### src/rtl/dca_refill.sv
// Data-cache refill engine: writes back a dirty victim line word by word,
// fetches the missing line word by word, then returns it in one fill pulse.
module dca_refill #(
  parameter int REG_WIDTH  = 32,
  parameter int PA_WIDTH   = 32,
  parameter int LINE_WIDTH = 2
) (
  input  logic                            clk,
  input  logic                            rst,
  input  logic                            i_miss,
  input  logic [PA_WIDTH-1:0]             i_miss_addr,
  input  logic                            i_evict_dirty,
  input  logic [PA_WIDTH-1:0]             i_evict_addr,
  input  logic [LINE_WIDTH*REG_WIDTH-1:0] i_evict_data,
  output logic                            o_stall,
  output logic                            o_mem_req,
  output logic                            o_mem_we,
  output logic [PA_WIDTH-1:0]             o_mem_addr,
  output logic [REG_WIDTH-1:0]            o_mem_wdata,
  input  logic                            i_mem_ack,
  input  logic [REG_WIDTH-1:0]            i_mem_rdata,
  input  logic                            i_mem_err,
  output logic                            o_fill_valid,
  output logic [PA_WIDTH-1:0]             o_fill_addr,
  output logic [LINE_WIDTH*REG_WIDTH-1:0] o_fill_data,
  output logic                            o_exeption
);

  localparam int WB = REG_WIDTH / 8;
  localparam int LB = LINE_WIDTH * WB;
  localparam int CW = (LINE_WIDTH > 1) ? $clog2(LINE_WIDTH) : 1;
  localparam logic [PA_WIDTH-1:0] OFF_MASK = PA_WIDTH'(LB - 1);
  localparam logic [CW-1:0]       LAST     = CW'(LINE_WIDTH - 1);

  typedef enum logic [1:0] {IDLE, WRBACK, FETCH, RESPOND} state_t;

  state_t                          state, state_nxt;
  logic [CW-1:0]                   cnt;
  logic [PA_WIDTH-1:0]             miss_base, evict_base, word_off;
  logic [LINE_WIDTH*REG_WIDTH-1:0] evict_line, line_buf;
  logic                            err_flag, last_word;

  assign last_word = (cnt == LAST);
  assign word_off  = PA_WIDTH'(cnt) * PA_WIDTH'(WB);

  always_ff @(posedge clk) begin
    if (!rst) state <= IDLE;
    else      state <= state_nxt;
  end

  always_comb begin
    state_nxt = state;
    case (state)
      IDLE:    if (i_miss) state_nxt = i_evict_dirty ? WRBACK : FETCH;
      WRBACK:  if (i_mem_ack) begin
                 if (i_mem_err)      state_nxt = RESPOND;
                 else if (last_word) state_nxt = FETCH;
               end
      FETCH:   if (i_mem_ack && (i_mem_err || last_word)) state_nxt = RESPOND;
      RESPOND: state_nxt = IDLE;
      default: state_nxt = IDLE;
    endcase
  end

  // Counter, captured request and line buffer; acks are only honoured in the
  // states that issue a request, so a stray ack in IDLE is harmless.
  always_ff @(posedge clk) begin
    if (!rst) begin
      cnt        <= '0;
      err_flag   <= 1'b0;
      miss_base  <= '0;
      evict_base <= '0;
      evict_line <= '0;
      line_buf   <= '0;
    end else begin
      case (state)
        IDLE: begin
          cnt <= '0;
          if (i_miss) begin
            miss_base  <= i_miss_addr & ~OFF_MASK;
            evict_base <= i_evict_addr & ~OFF_MASK;
            evict_line <= i_evict_data;
            err_flag   <= 1'b0;
          end
        end
        WRBACK: if (i_mem_ack) begin
          if (i_mem_err)      err_flag <= 1'b1;
          else if (last_word) cnt <= '0;
          else                cnt <= cnt + CW'(1);
        end
        FETCH: if (i_mem_ack) begin
          if (i_mem_err) begin
            err_flag <= 1'b1;
            line_buf <= '0;
          end else begin
            line_buf[int'(cnt)*REG_WIDTH +: REG_WIDTH] <= i_mem_rdata;
            cnt <= cnt + CW'(1);
          end
        end
        default: ;
      endcase
    end
  end

  always_comb begin
    o_stall      = 1'b0;
    o_mem_req    = 1'b0;
    o_mem_we     = 1'b0;
    o_mem_addr   = '0;
    o_mem_wdata  = '0;
    o_fill_valid = 1'b0;
    o_fill_addr  = '0;
    o_fill_data  = '0;
    o_exeption   = 1'b0;
    case (state)
      WRBACK: begin
        o_stall     = 1'b1;
        o_mem_req   = 1'b1;
        o_mem_we    = 1'b1;
        o_mem_addr  = evict_base + word_off;
        o_mem_wdata = evict_line[int'(cnt)*REG_WIDTH +: REG_WIDTH];
      end
      FETCH: begin
        o_stall    = 1'b1;
        o_mem_req  = 1'b1;
        o_mem_addr = miss_base + word_off;
      end
      RESPOND: begin
        o_stall = 1'b1;
        if (err_flag) begin
          o_exeption = 1'b1;
        end else begin
          o_fill_valid = 1'b1;
          o_fill_addr  = miss_base;
          o_fill_data  = line_buf;
        end
      end
      default: ;
    endcase
  end

endmodule

### config.mk
export PLATFORM = ihp-sg13g2
export DESIGN_NAME = dca_refill
export DESIGN_NICKNAME = d
export VERILOG_FILES = /design/src/rtl/dca_refill.sv
export SDC_FILE = /design/constraint.sdc
export NUM_CORES = 1
export LEC_CHECK = 0
export ABC_AREA = 0
export BUFFER_PORTS_ARGS = -buffer_cell sg13g2_buf_2
export CAP_MARGIN = 5
export CORE_MARGIN = 22
export CORE_UTILIZATION = 37
export CTS_BUF_LIST = sg13g2_buf_8
export CTS_CLUSTER_DIAMETER = 150
export DETAILED_ROUTE_END_ITERATION = 7
export GPL_TIMING_DRIVEN = 1
export PLACE_DENSITY_LB_ADDON = 0.12
export SYNTH_ARGS = -nofsm -noshare
export SYNTH_HDL_FRONTEND = slang
export SYNTH_SLANG_ARGS = --single-unit
### constraint.sdc
create_clock -name clk -period 2.05 [get_ports clk]
set_clock_uncertainty 0.2 [all_clocks]
set_input_delay 0.41 -clock clk [delete_from_list [all_inputs] [get_ports clk]]
set_output_delay 0.41 -clock clk [all_outputs]
set_load 0.03 [all_outputs]
==> results of run 1 <==
-- metal layers --
layer	share of wire, %	wire length (µm)	GRT usage [%]	vias to the layer above
Metal2	51	26020	20.76	4426
Metal1	-	-	-	5260
Metal4	1.5	775	0.1002	2
Metal3	47	23970	15.17	97
Metal5	0.014	7	0	-
-- cell type report --
type / count / share of cell area [%]
Clock buffer: 49 / 4.692
Timing Repair Buffer: 517 / 18.23
Multi-Input combinational cell: 837 / 32.66
Clock inverter: 2 / 0.04420
Tie cell: 195 / 5.746
Inverter: 35 / 0.8177
Sequential cell: 190 / 37.80
-- worst register-to-register path: stages (launching register included) --
cell and delay (ps):
sg13g2_dfrbpq_2 220, sg13g2_nor2b_2 240, sg13g2_buf_1 130, sg13g2_and3_2 200, sg13g2_buf_1 260, sg13g2_mux2_1 220
-- cell families after synthesis --
group / after synthesis / synth area share [%]
buffers and inverters: 167 / 9.677
AO/OA/AOI/OAI: 311 / 14.98
flip-flops: 190 / 48.43
other: 2 / 0.07553
XOR/XNOR: 1 / 0.07553
multiplexers: 65 / 6.136
AND/OR/NAND/NOR: 460 / 20.63
-- sequential cells by signal (all words and copies together), names as in the netlist --
name,cells
evict_base,29
state,2
miss_base,29
line_buf,64
err_flag,1
evict_line,64
cnt,1
-- timing repair --
item                       CTS  global route
setup buffers                0             4
setup endpoints to repair   82            89
gates resized for setup     15            13
-- cell usage in the layout, fill, tap and decap left out --
master	count
sg13g2_a21oi_1	156
sg13g2_a221oi_1	1
sg13g2_a22oi_1	29
sg13g2_and2_1	159
sg13g2_and2_2	1
sg13g2_and3_2	2
sg13g2_buf_1	172
sg13g2_buf_2	331
sg13g2_buf_4	10
sg13g2_buf_8	53
sg13g2_dfrbpq_1	188
sg13g2_dfrbpq_2	2
sg13g2_inv_1	33
sg13g2_inv_2	3
sg13g2_inv_4	1
sg13g2_mux2_1	65
sg13g2_nand2_1	64
sg13g2_nand2_2	1
sg13g2_nand2b_1	34
sg13g2_nand3_1	126
sg13g2_nand3b_1	1
sg13g2_nand4_1	2
sg13g2_nor2_1	64
sg13g2_nor2_2	1
sg13g2_nor2b_1	1
sg13g2_nor2b_2	2
sg13g2_o21ai_1	125
sg13g2_or2_1	1
sg13g2_or3_1	1
sg13g2_tiehi	190
sg13g2_tielo	5
sg13g2_xor2_1	1
-- power by group --
group / total [W] / switching [W] / internal [W]
logic: 0.00107 / 0.000684 / 0.000383
registers: 0.00536 / 0.0000783 / 0.00528
clock network: 0.00285 / 0.00109 / 0.00175
total: 0.00928 / 0.00186 / 0.00742
-- through the flow --
step           std cells  worst slack, ps  power, W  cell area [µm²]
2_1_floorplan       1389            555.1  0.006120            20620
3_3_place_gp        1770            179.8  0.006442            23320
3_5_place_dp        1770            192.4  0.006454            23320
4_1_cts             1821           0.9095  0.009326            24540
5_1_grt             1825           -18.29  0.009621            24630
6_report            1825            100.4  0.009276            24630
-- worst min path at each step --
stage / from / end / depth (start not counted)
floorplan: evict_line[63] / evict_line[63] / 2
global placement: evict_line[44] / evict_line[44] / 2
detailed placement: evict_line[39] / evict_line[39] / 2
CTS: i_evict_data[36] / evict_line[36] / 3
global route: i_evict_data[7] / evict_line[7] / 3
finish: i_evict_data[50] / evict_line[50] / 3
==> impl_metrics.yaml, run 1 <==
cells_and_area:
  syn_to_final_growth_pct: 28.15
  antenna-diode-count: 0
  num-nets-final: 1991
  multiInputGateArea_um2: 8045
  layout.area.seq_um2: 9312
  final_layout_size_suffix_gt1_share_pct: 22.30
  final_core_util_pct: 47.73
  fillers: 3182
logic_synthesis:
  synth.top_cells.by_count: "sg13g2_dfrbpq_1, sg13g2_and2_1, sg13g2_a21oi_1"
  cells_taking_the_most_area_after_synthesis: "sg13g2_dfrbpq_1, sg13g2_and2_1, sg13g2_a21oi_1"
  ys_seq_elements: 190
  netlist-cell-type-count: 31
  synth_warnings: 1
  synth_area_leader_cell: "sg13g2_dfrbpq_1"
  postSynthAreaPerCell_um2: 16.07
  post_synthesis_cell_count: 1196
  syn_area_um2: 19220
  post-synth-top-count-cell: "sg13g2_dfrbpq_1"
  synth_top_area_share_pct: 48.43
  synth-seq-area-share_pct: 48.43
  ys.flop_type: "sg13g2_dfrbpq_1"
cts:
  cts_clock_pin_slew_for_the_worst_setup_and_hold_paths_ps: 30
  clock_tree_from_tritoncts: "done"
  number_of_buffers_added_by_the_clock_tree_synthesis_step: 49
  clk_latency_worst_skew_pair_ps: 300
  post_cts_hold_buffer_count: 0
  clk_root_buffer_cell: "sg13g2_buf_8"
  numClockSinks: 190
  htreeDepth: 5
  ctsLongestPathBuffers: 3
critical_path:
  cp_slowest_stage_delay_ps: 220
  worstPathCellList: "and2_2 > nor2b_2 > buf_8 > buf_4 > buf_2 > and2_1 > buf_2"
  endpoint_of_the_most_critical_setup_path: "o_fill_data[56]"
  worst-path-max-fanout: 8
  timing.critical_path.slowest_stage_cell: "sg13g2_dfrbpq_2"
  family_of_cells_with_the_greatest_summed_delay_on_the_critical_path: "buffers and inverters"
  critPathMostFrequentCell: "sg13g2_buf_2"
  cp-start-kind: "flip-flop"
  regToRegEndpoint: "line_buf[45]"
  reg2reg_from: "state[1]"
  critical_path_cell_count: 7
  startpoint: "state[1]"
  worstSetupPathType: "reg -> out"
  cp.buffers_inverters: 4
  worst_ep_required_time_ps: 1440
  arrival_time_reported_for_the_critical_path_endpoint_ps: 1340
  worst-r2r-setup-slack_ps: 460
  critical_path.endpoint_type: "primary output"
  worst-r2r-cell-count: 5
sta:
  timing.final.crit_share_pct: 95.10
  totalNegativeSetupSlack_ps: 0
  fmaxAchievable_mhz: 512.9
  setup-violations-final: 0
  hold_viol_final: 0
  max_slew_margin_pct: 89.61
  post-route-min-period_ps: 1950
  final_max_slew_viol_count: 0
  setup_repair_after_global_routing_missed_its_margin: "yes"
  worst-slew-pin-transition_ps: 260.6
  holdWs_ps: 78.40
  max_fanout_violation_count: 1
floorplanning:
  pin_count: 331
  die-width_um: 271.9
  die-height_um: 271.9
  row_count: 60
  core_area_um2: 51600
  tap-cell-count: 0
  die_area_um2: 73940
  floorplan.initialDensity_pct: 37.25
flow_run:
  max_cap_violations: 0
route:
  detailedRoute.firstIterationViolations: 444
  remaining_drc_errors: 0
  drtPass1Iterations: 4
  num_vias: 9785
  drtAntennaViolNets: 0
  post_drt_via_cell_ratio: 5.362
  avgRoutedWirePerCell_um: 27.82
  postRouteWirelength_mm: 50.77
global_routing:
  grt_overflow: 0
  grt_pass1_wl_mm: 74.83
  grt_max_degree: 17
  grt_antenna_before_repair: 0
  vias_in_the_first_global_route: 10521
  globalRouteTotalUtil_pct: 8.867
pwr:
  irDropWorstVdd_mv: 5.312
  pwr_density_cell_nw_per_um2: 376.6
  p_leak_nw: 1799
placement:
  globalplace.congestion: 0.5824
  dpl.hpwl_mm: 41.05
  numPortBuffers: 319
outcome:
  status: "complete, but fails checks"
  failed_checks: "fanout limit"
hold_path:
  hold_class: "in -> reg"
(Power assumes the default switching activity.)
==> run 2: changes to the inputs <==
--- a/config.mk
+++ b/config.mk
@@ -9,12 +9,11 @@
 export BUFFER_PORTS_ARGS = -buffer_cell sg13g2_buf_2
 export CAP_MARGIN = 5
 export CORE_MARGIN = 22
-export CORE_UTILIZATION = 37
+export CORE_UTILIZATION = 35
 export CTS_BUF_LIST = sg13g2_buf_8
 export CTS_CLUSTER_DIAMETER = 150
 export DETAILED_ROUTE_END_ITERATION = 7
 export GPL_TIMING_DRIVEN = 1
-export PLACE_DENSITY_LB_ADDON = 0.12
 export SYNTH_ARGS = -nofsm -noshare
 export SYNTH_HDL_FRONTEND = slang
 export SYNTH_SLANG_ARGS = --single-unit
==> run 2 against run 1 <==
Setup slack improved by 12 ps. Total power rose by 0.33%. Maximum frequency rose by 0.64%. Highest routed layer is now Metal4. The flow still finishes with violations (fanout limit).
==> impl_metrics.yaml, run 2 (synthesis results as in run 1) <==
outcome:
  status: "complete, but fails checks"
  failed_checks: "fanout limit"
cells_and_area:
  syn_to_final_growth_pct: 29.10
  antenna-diode-count: 0
  fillers: 3297
  num-nets-final: 2004
  mostFrequentLayoutCells: "sg13g2_buf_2, sg13g2_tiehi, sg13g2_dfrbpq_1"
  layout.cells.most_common: "sg13g2_buf_2"
  finalNonFillerCells: 1838
  layout_top_registers: "evict_line: 64 flops, line_buf: 64 flops"
  final_layout_size_suffix_gt1_share_pct: 22.96
sta:
  hold_viol_final: 0
  totalNegativeSetupSlack_ps: 0
  fmaxAchievable_mhz: 516.2
  max_fanout_violation_count: 1
  post-route-min-period_ps: 1937
  final_max_slew_viol_count: 0
  worst-slew-pin-transition_ps: 333.3
  timing.final.crit_share_pct: 94.49
  setup-violations-final: 0
  max_slew_margin_pct: 86.71
cts:
  numClockSinks: 190
  ctsLongestPathBuffers: 3
  cts_clock_pin_slew_for_the_worst_setup_and_hold_paths_ps: 30
  number_of_buffers_added_by_the_clock_tree_synthesis_step: 49
  clk_latency_worst_skew_pair_ps: 310
  clk_root_buffer_cell: "sg13g2_buf_8"
  clock_tree_from_tritoncts: "done"
  htreeDepth: 5
placement:
  globalplace.congestion: 0.5869
  numPortBuffers: 319
  dpl.hpwl_mm: 42.04
  post-place-cells: 1778
floorplanning:
  die_area_um2: 77470
  floorplan.initialDensity_pct: 35.59
  row_count: 61
  core_area_um2: 54010
  die-width_um: 278.3
  pin_count: 331
  die-height_um: 278.3
  tap-cell-count: 0
critical_path:
  reg2reg_from: "state[1]"
  worst_ep_required_time_ps: 1440
  arrival_time_reported_for_the_critical_path_endpoint_ps: 1330
  worstSetupPathType: "reg -> out"
  startpoint: "state[0]"
  critical_path.endpoint_type: "primary output"
  cp-start-kind: "flip-flop"
  worst-path-max-fanout: 8
hold_path:
  worst_hold_startpoint: "i_miss_addr[10]"
  hold_class: "in -> reg"
route:
  avgRoutedWirePerCell_um: 28.03
  remaining_drc_errors: 0
  drtPass1Iterations: 4
  drtAntennaViolNets: 0
  post_drt_via_cell_ratio: 5.400
  postRouteWirelength_mm: 51.52
  detailedRoute.firstIterationViolations: 370
  num_vias: 9926
global_routing:
  grt_busiest_layer: "Metal2"
  gr-usage-metal3_pct: 14.35
  vias_in_the_first_global_route: 10517
  grt_antenna_before_repair: 0
  grt_use_metal2_pct: 20.59
  grt_pass1_wl_mm: 75.68
  grt_overflow: 0
  grt_max_degree: 17
  use_metal4_pct: 0
  globalRouteTotalUtil_pct: 8.580
pwr:
  irDropWorstVdd_mv: 6.334
  p_leak_nw: 1948
  pwr_density_cell_nw_per_um2: 375.1
flow_run:
  max_cap_violations: 0
==> run 2: cell count changes in the layout (fill, tap and decap cells not counted), sizes merged <==
cell / change
buf: +13
==> run 2: what timing repair did <==
action	in CTS	in global routing
hold buffers	0	0
hold endpoints to repair	0	0
setup buffers	1	8
pin swaps	0	1
gates resized for setup	11	10
endpoints found under the setup margin	90	79
==> run 2: final timing paths <==
check / slack [ps] / depth (start not counted) / end
hold reg to reg: 110 / 2 / evict_line[27]
setup reg to reg: 300 / 8 / miss_base[15]
setup / recovery: 110 / 7 / o_fill_data[33]
hold / removal: 80 / 3 / miss_base[10]
==> run 2: power breakdown <==
| part | switching, W | internal (W) | total (W) |
|---|---|---|---|
| Sequential | 0.0000828 | 0.00528 | 0.00536 |
| Clock | 0.00109 | 0.00175 | 0.00285 |
| Combinational | 0.000692 | 0.000401 | 0.00109 |
| Total | 0.00187 | 0.00744 | 0.00931 |
==> run 2: critical path, stage by stage, from the launching register on <==
cell,delay (ps)
sg13g2_dfrbpq_2,210
sg13g2_and2_2,120
sg13g2_nor2b_2,150
sg13g2_buf_8,120
sg13g2_buf_4,110
sg13g2_buf_4,110
sg13g2_and2_1,90
sg13g2_buf_2,110
==> run 2: routing by layer <==
layer	vias up	wire, µm
Metal1	5281	-
Metal2	4503	26680
Metal3	142	23870
Metal4	0	964
Metal5	-	0
==> run 2: layout make-up <==
type                            count  area [µm²]  share of cell area [%]
Sequential cell                   190        9313                   37.53
Inverter                           35       205.0                  0.8263
Clock buffer                       49        1156                   4.658
Timing Repair Buffer              530        4668                   18.81
Multi-Input combinational cell    837        8045                   32.42
Tie cell                          195        1415                   5.703
Clock inverter                      2       10.89                 0.04387
==> run 2: metrics by stage <==
| step | power [W] | setup slack [ps] | util [%] | hold slack, ps | area, µm² |
|---|---|---|---|---|---|
| after floorplan | 0.006120 | 555.1 | - | 82.60 | 20620 |
| after global placement | 0.006458 | 218.0 | 43.52 | 93.64 | 23500 |
| after detailed placement | 0.006478 | 184.4 | 43.52 | 98.50 | 23500 |
| after CTS | 0.009352 | 12.80 | 45.73 | 46.04 | 24700 |
| after global routing | 0.009652 | -15.18 | 45.94 | 39.39 | 24810 |
| final | 0.009307 | 112.9 | 45.94 | 80.51 | 24810 |
==> run 3: changes to the inputs <==
--- a/config.mk
+++ b/config.mk
@@ -7,13 +7,14 @@
 export LEC_CHECK = 0
 export ABC_AREA = 0
 export BUFFER_PORTS_ARGS = -buffer_cell sg13g2_buf_2
-export CAP_MARGIN = 5
+export CAP_MARGIN = 0
 export CORE_MARGIN = 22
 export CORE_UTILIZATION = 35
 export CTS_BUF_LIST = sg13g2_buf_8
 export CTS_CLUSTER_DIAMETER = 150
 export DETAILED_ROUTE_END_ITERATION = 7
 export GPL_TIMING_DRIVEN = 1
+export PLACE_DENSITY = 0.61
 export SYNTH_ARGS = -nofsm -noshare
 export SYNTH_HDL_FRONTEND = slang
 export SYNTH_SLANG_ARGS = --single-unit
==> run 3 against run 2 <==
Sequential cell count unchanged. Clock-buffer cell count unchanged. Largest cell class unchanged. Sequential power about the same. The run still ends with fanout limit unresolved.
==> impl_metrics.yaml, run 3 (synthesis results as in run 1) <==
critical_path:
  worstSetupPathType: "reg -> out"
  arrival_time_reported_for_the_critical_path_endpoint_ps: 1300
  cp-start-kind: "flip-flop"
  worst_ep_required_time_ps: 1440
  worst-r2r-setup-slack_ps: 410
  critical_path.endpoint_type: "primary output"
  worst-path-max-fanout: 8
global_routing:
  globalRouteTotalUtil_pct: 8.496
  grt_overflow: 0
  grt_max_degree: 17
  vias_in_the_first_global_route: 10565
  grt_antenna_before_repair: 0
  grt_pass1_wl_mm: 75.56
sta:
  setup-violations-final: 0
  fmaxAchievable_mhz: 523.4
  final_max_slew_viol_count: 0
  max_fanout_violation_count: 1
  post-route-min-period_ps: 1910
  setup_repair_after_global_routing_missed_its_margin: "no"
  totalNegativeSetupSlack_ps: 0
  worst-slew-pin-transition_ps: 268.2
  max_slew_margin_pct: 89.30
  hold_viol_final: 0
  timing.final.crit_share_pct: 93.19
route:
  drt-metal2-wl_mm: 26.50
  remaining_drc_errors: 0
  postRouteWirelength_mm: 51.02
  routed_metal3_length_mm: 23.67
  wl_metal4_um: 839
  drtPass1Iterations: 4
  num_vias: 9918
  avgRoutedWirePerCell_um: 27.95
  post_drt_via_cell_ratio: 5.435
  detailedRoute.firstIterationViolations: 508
  drtAntennaViolNets: 0
placement:
  dpl.hpwl_mm: 41.46
  post_dp_cell_area_um2: 23320
  globalplace.congestion: 0.5939
  numPortBuffers: 319
cts:
  clk_root_buffer_cell: "sg13g2_buf_8"
  clk_latency_worst_skew_pair_ps: 300
  number_of_buffers_added_by_the_clock_tree_synthesis_step: 49
  cts_clock_pin_slew_for_the_worst_setup_and_hold_paths_ps: 30
  clock_tree_from_tritoncts: "done"
  htreeDepth: 5
  ctsLongestPathBuffers: 3
  numClockSinks: 190
  post_cts_hold_buffer_count: 0
cells_and_area:
  syn_to_final_growth_pct: 28.18
  finish.instance_area_um2: 24640
  layout.cells.most_common: "sg13g2_buf_2"
  num-nets-final: 1991
  fillers: 3418
  antenna-diode-count: 0
  mostFrequentLayoutCells: "sg13g2_buf_2, sg13g2_tiehi, sg13g2_dfrbpq_1"
  final_layout_size_suffix_gt1_share_pct: 22.47
  layout_top_registers: "evict_line: 64 flops, line_buf: 64 flops"
floorplanning:
  pin_count: 331
  die-height_um: 278.3
  die-width_um: 278.3
  row_count: 61
  floorplan.initialDensity_pct: 35.59
  tap-cell-count: 0
  die_area_um2: 77470
  core_area_um2: 54010
outcome:
  failed_checks: "fanout limit"
  status: "complete, but fails checks"
pwr:
  pwr_density_cell_nw_per_um2: 376.6
  irDropWorstVdd_mv: 5.953
  p_leak_nw: 1940
hold_path:
  hold_class: "in -> reg"
flow_run:
  max_cap_violations: 0
## run 3: changes by cell type in the layout (fill, tap and decap cells not counted), sizes merged
cell,change
buf,-13
## run 3: cell type report
type                    instances  area (µm²)  share of cell area, %
flip-flops and latches        190        9312                  37.80
clock buffers                  49        1156                  4.691
repair buffers                517        4492                  18.24
inverters                      35       205.0                 0.8322
multi-input cells             837        8045                  32.66
clock inverters                 2       10.89                0.04419
tie cells                     195        1415                  5.745
## run 3: worst max-delay path: stages, from the launching register on
cell             delay [ps]
sg13g2_dfrbpq_2         210
sg13g2_and2_2           130
sg13g2_nor2b_2          120
sg13g2_buf_8             90
sg13g2_buf_8             80
sg13g2_buf_2            120
sg13g2_and2_1           120
sg13g2_buf_2            120
## run 3: per-layer routing
metal	share of wire (%)	vias up	GRT usage, %
Metal2	52	4534	20.33
Metal3	46	128	14.09
Metal4	1.6	0	0.2178
Metal5	0	-	0
Metal1	-	5256	-
## run 3: path summary, 6_finish.rpt
path / cells past startpoint / start / to
worst min-delay path: 3 / i_evict_data[49] / evict_line[49]
worst min register to register: 2 / evict_line[2] / evict_line[2]
worst max-delay path: 7 / state[1] / o_fill_addr[16]
worst max register to register: 8 / state[0] / miss_base[21]
## run 3: stage by stage
step / hold WS, ps / utilization [%] / std cells / total power, W / setup slack, ps
global route: 45.19 / 45.61 / 1825 / 0.009614 / 5.744
global placement: 94.84 / 43.17 / 1770 / 0.006433 / 176.6
finish: 80.01 / 45.61 / 1825 / 0.009278 / 139.5
detailed placement: 99.60 / 43.17 / 1770 / 0.006450 / 129.9
CTS: 44.68 / 45.41 / 1821 / 0.009325 / -17.41
floorplan: 82.60 / - / 1389 / 0.006120 / 555.1
## run 3: timing repair
item,in CTS,in global routing
setup buffers,0,4
resized for setup,14,11
endpoints found under the setup margin,106,114
## run 3: where the power goes
part	internal (W)	total (W)	switching, W
combinational	0.000389	0.00108	0.000687
clock	0.00175	0.00284	0.00108
sequential	0.00528	0.00536	0.0000820
total	0.00742	0.00928	0.00185
